[src/rtl/serial_adder_ctrl.sv]
// Bit-serial adder: one shared 1-bit full adder walks WIDTH operand bits LSB first,
// with valid/ready handshakes on the operand and result sides.

module serial_adder_fa (
    input  logic a_i,
    input  logic b_i,
    input  logic ci_i,
    output logic s_o,
    output logic co_o
);
    assign s_o  = a_i ^ b_i ^ ci_i;
    assign co_o = (a_i & b_i) | (a_i & ci_i) | (b_i & ci_i);
endmodule

module serial_adder_ctrl #(
    parameter int unsigned WIDTH = 8
) (
    input  logic             clk,
    input  logic             rst_n,
    input  logic             in_valid,
    output logic             in_ready,
    input  logic [WIDTH-1:0] a,
    input  logic [WIDTH-1:0] b,
    input  logic             c_in,
    output logic             out_valid,
    input  logic             out_ready,
    output logic [WIDTH-1:0] sum,
    output logic             c_out,
    output logic             busy
);
    localparam int unsigned CW = (WIDTH > 1) ? $clog2(WIDTH) : 1;

    typedef enum logic [1:0] {
        IDLE = 2'd0,
        RUN  = 2'd1,
        DONE = 2'd2
    } state_t;

    state_t           state_q, state_d;
    logic [CW-1:0]    cnt_q, cnt_d;
    logic [WIDTH-1:0] a_sh_q, a_sh_d;
    logic [WIDTH-1:0] b_sh_q, b_sh_d;
    logic [WIDTH-1:0] sum_q, sum_d;
    logic             carry_q, carry_d;
    logic             c_out_q, c_out_d;
    logic             fa_s, fa_co;
    logic [WIDTH:0]   sum_ext;

    serial_adder_fa u_fa (
        .a_i  (a_sh_q[0]),
        .b_i  (b_sh_q[0]),
        .ci_i (carry_q),
        .s_o  (fa_s),
        .co_o (fa_co)
    );

    // Extended vector keeps the MSB-insert shift legal when WIDTH == 1.
    assign sum_ext = {fa_s, sum_q};

    always_comb begin
        state_d = state_q;
        cnt_d   = cnt_q;
        a_sh_d  = a_sh_q;
        b_sh_d  = b_sh_q;
        sum_d   = sum_q;
        carry_d = carry_q;
        c_out_d = c_out_q;
        case (state_q)
            IDLE: begin
                if (in_valid) begin
                    a_sh_d  = a;
                    b_sh_d  = b;
                    carry_d = c_in;
                    cnt_d   = '0;
                    state_d = RUN;
                end
            end
            RUN: begin
                sum_d   = sum_ext[WIDTH:1];
                carry_d = fa_co;
                a_sh_d  = a_sh_q >> 1;
                b_sh_d  = b_sh_q >> 1;
                // Final bit holds the counter so it never wraps.
                if (cnt_q == CW'(WIDTH - 1)) begin
                    c_out_d = fa_co;
                    state_d = DONE;
                end else begin
                    cnt_d = cnt_q + CW'(1);
                end
            end
            DONE: begin
                if (out_ready) begin
                    state_d = IDLE;
                end
            end
            default: state_d = IDLE;
        endcase
    end

    always_ff @(posedge clk or negedge rst_n) begin
        if (!rst_n) begin
            state_q <= IDLE;
            cnt_q   <= '0;
            a_sh_q  <= '0;
            b_sh_q  <= '0;
            sum_q   <= '0;
            carry_q <= 1'b0;
            c_out_q <= 1'b0;
        end else begin
            state_q <= state_d;
            cnt_q   <= cnt_d;
            a_sh_q  <= a_sh_d;
            b_sh_q  <= b_sh_d;
            sum_q   <= sum_d;
            carry_q <= carry_d;
            c_out_q <= c_out_d;
        end
    end

    assign in_ready  = (state_q == IDLE);
    assign busy      = (state_q == RUN);
    assign out_valid = (state_q == DONE);
    assign sum       = sum_q;
    assign c_out     = c_out_q;
endmodule

[config.mk]
export PLATFORM = asap7
export DESIGN_NAME = serial_adder_ctrl
export DESIGN_NICKNAME = d
export VERILOG_FILES = /design/src/rtl/serial_adder_ctrl.sv
export SDC_FILE = /design/constraint.sdc
export NUM_CORES = 1
export LEC_CHECK = 0
export ABC_AREA = 1
export BUFFER_PORTS_ARGS = -buffer_cell BUFx2_ASAP7_75t_R
export CAP_MARGIN = 20
export CORE_MARGIN = 2
export CORE_UTILIZATION = 43
export CORNER = BC
export DETAILED_ROUTE_END_ITERATION = 8
export PLACE_DENSITY_LB_ADDON = 0.08
export SLEW_MARGIN = 10
export SYNTH_ARGS = -nofsm -noshare
export SYNTH_HDL_FRONTEND = slang
export SYNTH_SLANG_ARGS = --single-unit
[constraint.sdc]
# times in ps, capacitances in fF
create_clock -name clk -period 170 [get_ports clk]
set_input_delay 0 -clock clk [delete_from_list [all_inputs] [get_ports clk]]
set_output_delay 0 -clock clk [all_outputs]
set_load 1 [all_outputs]
==> out/metrics.csv, run 1 <==
stage;metric;value;unit
cells_and_area;multi_input_area;10.0;µm²
sta;finalSetupViolCount;0;
clocking;latest_clock_arrival_within_the_worst_skew_pair;37;ps
clocking;clock_tree_from_tritoncts;built;
drt;drcViolationCount;0;
place;globalplace.congestion;0.527;
synthesis;syn_avg_cell_area;0.146;µm²
drt;first_pass_iters;3;
global_route;global_route.usage.total;4.60;%
drt;total_via_count_in_the_routed_design;1761;
setup_path;rr_worst_depth;7;
sta;final.period_utilization;98.5;%
place;number_of_port_buffers;32;
power;power-per-cell-area;52800;nW/µm²
setup_path;cp_capture_type;flop;
cells_and_area;areaGrowthSynthToFinish;39.5;%
power;power.ir.vdd_worst;9510;µV
cells_and_area;fin_nets;306;
cells_and_area;nFillCells;310;
synthesis;ys_seq_area_share;49.0;%
global_route;grt_first_pass_wirelength;818;µm
clocking;ctsLongestPathBuffers;2;
global_route;number_of_global_route_vias_before_repair;1799;
setup_path;startpoint;state_q[1]$_DFFE_PN0P_;
sta;finalClockSkew;3.43;ps
drt;avgViaCountPerCell;5.21;
sta;hold_viol_final;0;
hold_path;hold_path_startpoint;in_valid;
sta;worstMarginPinSlew;104;ps
power;switching_share_of_power;42.0;%
place;post-dp-hpwl;332;µm
floorplan;floorplan.die.height;11.5;µm
place;dp_worst_slack;19.9;ps
setup_path;worstPathMaxFanout;16;
setup_path;r2r-start;state_q[1]$_DFFE_PN0P_;
floorplan;floorplan.rows;27;
floorplan;floorplan.core_area;53.9;µm²
setup_path;criticalPathCategory;reg -> reg;
power;pwr-share-seq;31.8;%
setup_path;cp.arrival;191;ps
floorplan;design.die.area;132;µm²
sta;grt_setup_unrepaired;yes;
clocking;clkTransAtPathRegs;22;ps
hold_path;timing.hold.worst_path_depth;4;
power;clock_power_share;11.1;%
floorplan;initial_core_utilization;44.5;%
synthesis;synth-seq-cells;31;
clocking;post_cts.repair.setup_buffers;0;
synthesis;synth_cells;164;
global_route;grt_start_max_net_pins;32;
sta;final_worst_setup_slack;2.57;ps
status;status;finished, final reports clean;
drt;dr.first_iter.drc_count;14;
hold_path;hp-class;in -> reg;
sta;timing_max_transition_violations_final;0;
sta;timing.setup.tns;0;ps
clocking;cts_sinks;31;
clocking;ctsHtreeMaxLevel;2;
floorplan;die_width;11.5;µm
drt;drt-wirelength-per-cell;1.36;µm
power;p_int;1.02;mW
setup_path;setup.worst_path.start_class;flop;
clocking;clock_tree.root_cell;BUFx2;
power;total_leakage_power;15.5;nW
cells_and_area;antenna_cells_inserted;0;
power;power_switching;743;µW
cells_and_area;drive_above_1_share;40.5;%
clocking;numCtsBuffers;5;
power;power.share.combinational;57.1;%
flow_run;max-cap-violations;0;
synthesis;synthesis.area;24.0;µm²
sta;slew_headroom;67.4;%
sta;whs;0.0176;ps
sta;fmax;5970;MHz
cells_and_area;regArea;11.8;µm²
floorplan;ioPinCount;33;
global_route;grt_overflow_total;0;
sta;final.min_clock_period;167;ps
setup_path;worst-endpoint-required;194;ps
drt;detail_route_antenna_nets;0;
synthesis;yosysWarnings;1;
synthesis;yosys.cell_types.count;19;
drt;postRouteWirelength;460;µm
power groups by stage:
stage / clock, mW / sequential, mW / combinational, mW
floorplan: 0 / 0.560 / 0.816
global placement: 0 / 0.567 / 0.883
detailed placement: 0 / 0.570 / 0.895
CTS: 0.198 / 0.562 / 1.01
global route: 0.206 / 0.570 / 1.07
finish: 0.197 / 0.562 / 1.01
sequential cells by signal, summed over array words and instances (netlist names):
name,flops
a_sh_q,8
b_sh_q,8
sum,8
cnt_q,3
state_q,2
c_out,1
carry_q,1
cell type report:
cell class / count / share of cell area, %
clock buffers: 7 / 2.31
inverters: 24 / 3.27
multi-input cells: 100 / 30.0
flip-flops and latches: 31 / 35.1
well taps: 54 / 4.70
tie cells: 31 / 4.05
repair buffers: 91 / 20.6
placed cells by master, fill, tap and decap left out, types with 2 or more instances in the layout:
cell,n
AND2x2,14
AO21x1,9
AO22x1,2
AOI21x1,17
BUFx2,92
BUFx6f,3
DFFASRHQNx1,31
INVx1,22
NAND2x1,23
NOR2x1,14
OAI21x1,18
TIEHIx1,31
final timing paths:
path                                              end  slack (ps)
worst max-delay path            a_sh_q[3]$_DFFE_PN0P_           3
worst min-delay path             cnt_q[2]$_DFFE_PN0P_        0.02
worst max register to register  a_sh_q[3]$_DFFE_PN0P_           3
worst min register to register      c_out$_DFFE_PN0P_          39
max in group asynchronous          sum[7]$_DFFE_PN0P_         135
min in group asynchronous       b_sh_q[5]$_DFFE_PN0P_           9
routing by layer:
metal / track usage, % / wire length [µm] / vias up
M7: 0 / 0 / -
M6: 0 / 0 / 0
M2: 9.98 / 190 / 960
M4: 1.76 / 25 / 24
M5: 1.60 / 19 / 0
M1: - / - / 713
M3: 9.05 / 224 / 64
critical path, stage by stage, from the launching register on:
cell	delay, ps
DFFASRHQNx1	53
INVx3	13
NOR2x2	14
BUFx6f	23
NAND2x1	15
OAI21x1	9
BUFx2	15
AOI21x1	8
through the flow:
| stage | total power, mW | cell area (µm²) | utilization, % | cells |
|---|---|---|---|---|
| final | 1.77 | 33.5 | 62.1 | 338 |
| after detailed placement | 1.46 | 28.7 | 53.1 | 276 |
| after global placement | 1.45 | 28.7 | 53.1 | 276 |
| after floorplan | 1.38 | 25.3 | - | 194 |
| after global routing | 1.84 | 33.5 | 62.1 | 338 |
| after CTS | 1.77 | 33.4 | 62.0 | 338 |
logic make-up after synthesis:
kind of cell	Yosys count	synth area share (%)
and+or+nand+nor	53	19.6
AOI/OAI and AO/OA	46	21.4
buffers and inverters	32	9.05
DFF	31	49.0
adders and majority gates	1	0.851
other	1	0.182
synthesized netlist by cell type:
library cell	count	area (µm²)
AOI21x1	17	1.98
BUFx4f	1	0.117
OAI21x1	18	2.10
NOR2x2	1	0.146
BUFx6f	3	0.437
NOR2x1	14	1.22
AO21x1	9	0.787
FAx1	1	0.204
INVx3	1	0.0729
DFFASRHQNx1	31	11.8
AND3x1	1	0.0875
AND2x2	14	1.22
INVx2	1	0.0583
INVx1	22	0.962
NAND2x1	23	2.01
TIEHIx1	1	0.0437
BUFx3	3	0.262
BUFx12f	1	0.262
AO22x1	2	0.262
repair_timing:
item / 4_1_cts / 5_1_grt
hold endpoints to repair: 50 / 0
gates resized for setup: 0 / 1
hold buffers: 55 / 0
setup endpoints to repair: 0 / 4
Power figures use the tool's default switching activity.
==> run 2: changes to the inputs <==
==> constraint.sdc (replaced) <==
# times in ps, capacitances in fF
create_clock -name clk -period 170 [get_ports clk]
set_input_delay 8.5 -clock clk [delete_from_list [all_inputs] [get_ports clk]]
set_output_delay 8.5 -clock clk [all_outputs]
set_load 1 [all_outputs]
==> out/metrics.csv, run 2 (synthesized netlist as in run 1, its figures left out) <==
stage;metric;value;unit;change
drt;first_pass_iters;2;;-1
power;total_leakage_power;15.4;nW;-0.27%
global_route;grt_overflow_total;0;;unchanged
drt;total_via_count_in_the_routed_design;1748;;-0.74%
setup_path;setup.worst_path.start_class;flop;;
setup_path;cp_capture_type;output pin;;
place;place_inst;276;;unchanged
sta;final.min_clock_period;162;ps;-5.09 ps
sta;final.period_utilization;95.5;%;-3.0 points
sta;slew_headroom;82.5;%;+15 points
drt;detail_route_antenna_nets;0;;unchanged
cells_and_area;layout_commonest_cell;BUFx2;;
drt;avgViaCountPerCell;5.28;;+1.4%
floorplan;floorplan.rows;27;;unchanged
sta;worstMarginPinSlew;56.0;ps;-48.4 ps
sta;timing_max_transition_violations_final;0;;unchanged
floorplan;ioPinCount;33;;unchanged
hold_path;hp-class;in -> reg;;
cells_and_area;most-common-layout-cells;78 x BUFx2, 31 x DFFASRHQNx1, 31 x TIEHIx1, 23 x NAND2x1, 22 x INVx1;;
setup_path;cpMaxStageDelayCell;DFFASRHQNx1;;
cells_and_area;final_cell_utilization_of_the_core;61.4;%;-0.70 points
power;power-per-cell-area;52400;nW/µm²;-0.80%
clocking;ctsHtreeMaxLevel;2;;unchanged
clocking;latest_clock_arrival_within_the_worst_skew_pair;36;ps;about the same
floorplan;die_width;11.5;µm;unchanged
floorplan;floorplan.core_area;53.9;µm²;unchanged
setup_path;cp_cell_sequence;INVx3 -> NOR2x2 -> BUFx6f -> BUFx2;;
clocking;cts_sinks;31;;unchanged
clocking;clkTransAtPathRegs;21;ps;about the same
clocking;ctsLongestPathBuffers;2;;unchanged
clocking;clock_tree.root_cell;BUFx2;;
clocking;numCtsBuffers;5;;unchanged
sta;finalSetupViolCount;0;;unchanged
floorplan;floorplan.die.height;11.5;µm;unchanged
drt;drt-wirelength-per-cell;1.39;µm;+2.1%
setup_path;criticalPathCategory;reg -> out;;
setup_path;worstPathMaxFanout;11;;-5
drt;drcViolationCount;0;;unchanged
clocking;clock_tree_from_tritoncts;built;;
cells_and_area;layout.cell_area.non_filler;33.1;µm²;-1.1%
setup_path;cp.arrival;154;ps;-38 ps
place;number_of_port_buffers;32;;unchanged
status;status;finished, final reports clean;;
drt;postRouteWirelength;460;µm;unchanged
cells_and_area;fin_nets;299;;-2.3%
global_route;global_route.usage.total;4.55;%;-0.052 points
floorplan;design.die.area;132;µm²;unchanged
sta;timing.setup.tns;0;ps;unchanged
sta;hold_viol_final;0;;unchanged
sta;fmax;6160;MHz;+3.1%
cells_and_area;drive_above_1_share;39.0;%;-1.5 points
sta;finalClockSkew;3.24;ps;-0.191 ps
place;globalplace.congestion;0.527;;unchanged
cells_and_area;antenna_cells_inserted;0;;unchanged
power;total_power;1.73;mW;-1.9%
place;dpl_cell_area;28.7;µm²;unchanged
setup_path;cp_slowest_stage_delay;53;ps;about the same
global_route;grt_start_max_net_pins;21;;-34%
sta;grt_setup_unrepaired;no;;
cells_and_area;areaGrowthSynthToFinish;37.9;%;
floorplan;initial_core_utilization;44.5;%;unchanged
global_route;number_of_global_route_vias_before_repair;1745;;-3.0%
global_route;grt_first_pass_wirelength;803;µm;-1.8%
setup_path;worst-endpoint-required;162;ps;-33 ps
power;power.ir.vdd_worst;9360;µV;-1.6%
drt;dr.first_iter.drc_count;29;;+15
place;post-dp-hpwl;332;µm;unchanged
cells_and_area;instances_no_fill;331;;-2.1%
flow_run;max-cap-violations;0;;unchanged
run 2: cell count changes in the layout (fill, tap and decap cells not counted), sizes merged:
cell  before  now
BUF       98   91
run 2: layout make-up:
class | instances | area, µm²
tie cells | 31 | 1.36
well taps | 54 | 1.57
fillers | 306 | 20.8
repair buffers | 84 | 6.52
clock buffers | 7 | 0.773
multi-input cells | 100 | 10.0
flip-flops and latches | 31 | 11.8
inverters | 24 | 1.09
run 2: worst paths after layout:
kind                                        start                      to  slack, ps  cells past startpoint
setup / recovery           state_q[1]$_DFFE_PN0P_                    busy          8                      4
hold / removal                               b[7]   b_sh_q[7]$_DFFE_PN0P_          7                      4
setup reg to reg           state_q[1]$_DFFE_PN0P_   a_sh_q[3]$_DFFE_PN0P_         12                      6
hold reg to reg                 c_out$_DFFE_PN0P_       c_out$_DFFE_PN0P_         39                      1
max in group asynchronous                   rst_n      sum[0]$_DFFE_PN0P_        107                      5
min in group asynchronous                   rst_n  state_q[0]$_DFFE_PN0P_         11                      4
run 2: worst max-delay path: cells and delay by family (launching register included):
kind | cells | cell delay [ps]
buffers and inverters | 3 | 48
flip-flops | 1 | 53
AND/OR/NAND/NOR | 1 | 14
run 2: report_power, final:
part	switching, mW	leakage, nW	internal (mW)	total (mW)
Combinational	0.552	11.2	0.429	0.981
Sequential	0.0897	3.64	0.468	0.558
Clock	0.0903	0.598	0.105	0.196
Total	0.732	15.4	1.00	1.73
run 2: timing repair:
action                     in CTS  in global routing
hold buffers                   41                  0
setup endpoints to repair       1                  1
setup buffers                   1                  6
hold endpoints to repair       50                  0
gates resized for setup         2                  0
run 2: per-stage QoR:
step	setup WS, ps	hold WS (ps)
after floorplan	22.4	-8.40
after global placement	23.3	24.1
after detailed placement	19.9	24.2
after CTS	2.38	5.88
after global routing	3.59	3.90
final	7.66	6.85
run 2: layer usage:
layer	track usage, %	wire length [µm]	vias to the layer above
M7	0	0	-
M6	0	0	0
M5	1.53	18	0
M4	1.79	32	24
M3	8.82	219	82
M2	10.0	189	943
M1	-	-	699
==> run 3: changes to the inputs <==
Settings changed: SYNTH_HIERARCHICAL set to 1, SYNTH_MINIMUM_KEEP_SIZE set to 0.
==> out/metrics.csv, run 3 <==
stage;metric;value;unit;change
synthesis;yosysWarnings;33;;+32
cells_and_area;multi_input_area;10.5;µm²;+4.8%
place;globalplace.congestion;0.558;;+5.8%
clocking;clock_tree_from_tritoncts;built;;
synthesis;synthesis.area;24.8;µm²;+3.3%
synthesis;yosys.cell_types.count;24;;+5
setup_path;setup.worst_path.start_class;flop;;
drt;avgViaCountPerCell;5.39;;+2.1%
sta;worstMarginPinSlew;58.6;ps;+2.63 ps
clocking;ctsLongestPathBuffers;2;;unchanged
place;post-dp-hpwl;329;µm;-0.66%
sta;final.period_utilization;95.9;%;+0.37 points
synthesis;ys_seq_area_share;47.4;%;-1.6 points
sta;timing.setup.tns;0;ps;unchanged
cells_and_area;layout_commonest_cell;BUFx2;;
sta;fmax;6140;MHz;-0.38%
setup_path;worst-endpoint-required;162;ps;about the same
clocking;cts_sinks;31;;unchanged
setup_path;cp_capture_type;output pin;;
synthesis;synth_cells;166;;+1.2%
floorplan;initial_core_utilization;45.3;%;+0.80 points
sta;finalClockSkew;2.64;ps;-0.596 ps
clocking;ctsHtreeMaxLevel;2;;unchanged
clocking;numCtsBuffers;5;;unchanged
global_route;grt_start_max_net_pins;28;;+33%
cells_and_area;layout.cell_area.non_filler;33.7;µm²;+1.7%
drt;detailroute.wirelength.m4;39;µm;+22%
synthesis;syn_avg_cell_area;0.149;µm²;+2.0%
place;dp_worst_slack;15.2;ps;-4.64 ps
sta;whs;6.78;ps;-0.0681 ps
sta;finalSetupViolCount;0;;unchanged
power;power.ir.vdd_worst;12200;µV;+30%
drt;detail_route.wirelength.m2;190;µm;+0.53%
power;total_leakage_power;16.2;nW;+4.6%
place;dpl_cell_area;29.4;µm²;+2.5%
place;number_of_port_buffers;32;;unchanged
setup_path;cpMaxStageDelayCell;DFFASRHQNx1;;
cells_and_area;fin_nets;299;;unchanged
hold_path;hp-class;in -> reg;;
drt;drcViolationCount;0;;unchanged
synthesis;synth_ff_type;DFFASRHQNx1;;
power;power-per-cell-area;52300;nW/µm²;-0.26%
setup_path;cp.arrival;154;ps;about the same
setup_path;worstPathMaxFanout;14;;+3
global_route;grt_overflow_total;0;;unchanged
drt;dr.first_iter.drc_count;46;;+59%
drt;total_via_count_in_the_routed_design;1790;;+2.4%
setup_path;worst-path-buf-inv;3;;unchanged
cells_and_area;nFillCells;325;;+6.2%
cells_and_area;drive_above_1_share;40.6;%;+1.7 points
sta;slew_headroom;81.7;%;-0.82 points
floorplan;floorplan.die.height;11.6;µm;+1.1%
cells_and_area;most-common-layout-cells;82 x BUFx2, 31 x DFFASRHQNx1, 31 x TIEHIx1, 21 x INVx1, 21 x NAND2x1;;
floorplan;floorplan.core_area;54.7;µm²;+1.5%
cells_and_area;areaGrowthSynthToFinish;35.8;%;
setup_path;cp_cell_sequence;INVx4 -> NOR2x2 -> BUFx12f -> BUFx2;;
floorplan;design.die.area;134;µm²;+2.1%
clocking;clock_tree.root_cell;BUFx2;;
floorplan;floorplan.rows;27;;unchanged
sta;grt_setup_unrepaired;no;;
drt;dr_wl_m3;224;µm;+2.3%
drt;first_pass_iters;2;;unchanged
sta;timing_max_transition_violations_final;0;;unchanged
sta;final_worst_setup_slack;7.04;ps;-0.624 ps
synthesis;library_cell_with_the_largest_summed_area_after_synthesis;DFFASRHQNx1;;
floorplan;die_width;11.6;µm;+1.1%
global_route;grt_first_pass_wirelength;779;µm;-3.0%
synthesis;synth.most_common_cell;DFFASRHQNx1;;
setup_path;criticalPathCategory;reg -> out;;
global_route;number_of_global_route_vias_before_repair;1717;;-1.6%
status;status;finished, final reports clean;;
flow_run;max-cap-violations;0;;unchanged
drt;detail_route_antenna_nets;0;;unchanged
setup_path;cp_slowest_stage_delay;53;ps;about the same
floorplan;ioPinCount;33;;unchanged
setup_path;worst_path_dominant_cell_family;flip-flops;;
global_route;global_route.usage.total;4.38;%;-0.17 points
synthesis;async_flop_share;100;%;unchanged
cells_and_area;regArea;11.8;µm²;unchanged
sta;final.min_clock_period;163;ps;+0.624 ps
drt;drt-wirelength-per-cell;1.42;µm;+2.3%
synthesis;synth_largest_type_area_fraction;47.4;%;-1.6 points
sta;hold_viol_final;0;;unchanged
drt;postRouteWirelength;472;µm;+2.6%
cells_and_area;antenna_cells_inserted;0;;unchanged
power;total_power;1.76;mW;+1.5%
synthesis;synth_cell_count_leaders;31 x DFFASRHQNx1, 21 x INVx1, 21 x NAND2x1;;
synthesis;synth-seq-cells;31;;unchanged
clocking;latest_clock_arrival_within_the_worst_skew_pair;37;ps;about the same
clocking;clkTransAtPathRegs;22;ps;about the same
synthesis;synth_top_cells_by_area;DFFASRHQNx1 47%, OAI21x1 8.9%, AOI21x1 8.0%;;
==> run 3: report_power, final <==
group | switching [mW] | internal [mW] | leakage [nW]
Clock | 0.0940 | 0.0939 | 0.533
Sequential | 0.101 | 0.468 | 3.64
Combinational | 0.563 | 0.439 | 12.0
==> run 3: per-stage QoR <==
stage | std cells | utilization [%]
floorplan | 196 | -
global placement | 278 | 53.7
detailed placement | 278 | 53.7
CTS | 331 | 61.1
global route | 332 | 61.5
finish | 332 | 61.5
==> run 3: worst paths after layout <==
path | endpoint | cells after the start | from | slack [ps]
setup / recovery | busy | 4 | state_q[1]$_DFFE_PN0P_ | 7
hold / removal | a_sh_q[3]$_DFFE_PN0P_ | 5 | a[3] | 7
setup reg to reg | a_sh_q[2]$_DFFE_PN0P_ | 6 | state_q[1]$_DFFE_PN0P_ | 9
hold reg to reg | cnt_q[2]$_DFFE_PN0P_ | 1 | cnt_q[2]$_DFFE_PN0P_ | 40
max in group asynchronous | a_sh_q[7]$_DFFE_PN0P_ | 5 | rst_n | 106
min in group asynchronous | b_sh_q[5]$_DFFE_PN0P_ | 4 | rst_n | 10
==> run 3: layout make-up <==
class / count / share of cell area (%)
tie: 31 / 4.03
clock buffer: 8 / 2.21
sequential: 31 / 34.9
tap: 54 / 4.68
inverter: 27 / 3.98
timing repair buffer: 82 / 19.0
multi-input combinational: 99 / 31.2
==> run 3: timing repair <==
item,4_1_cts,5_1_grt
hold buffers,43,0
setup buffers,2,0
cloned,0,1
setup endpoints to repair,1,1
gates resized for setup,0,2
endpoints found under the hold margin,50,0
==> run 3: cells by family (layout without fill, tap and decap cells) <==
family                     Yosys count  after routing  share of synthesized area, %
and+or+nand+nor                     51             51                          20.1
other                                1             31                         0.176
buffers and inverters               35            117                          10.0
adders and majority gates            1              1                         0.824
DFF                                 31             31                          47.4
AOI/OAI and AO/OA                   47             47                          21.5
==> run 3: per-layer routing <==
metal  global-route usage, %  share of wire, %  up-vias
M1                         -                 -      702
M2                      9.22                40      985
M3                      8.61                47       84
M4                      2.08               8.3       19
M5                      1.48               3.6        0
M6                         0                 0        0
M7                         0                 0        -
==> run 3: worst min-delay path, delay by kind of cell <==
kind,cells,cell delay [ps]
AOI/OAI and AO/OA,2,15
buffers and inverters,3,35
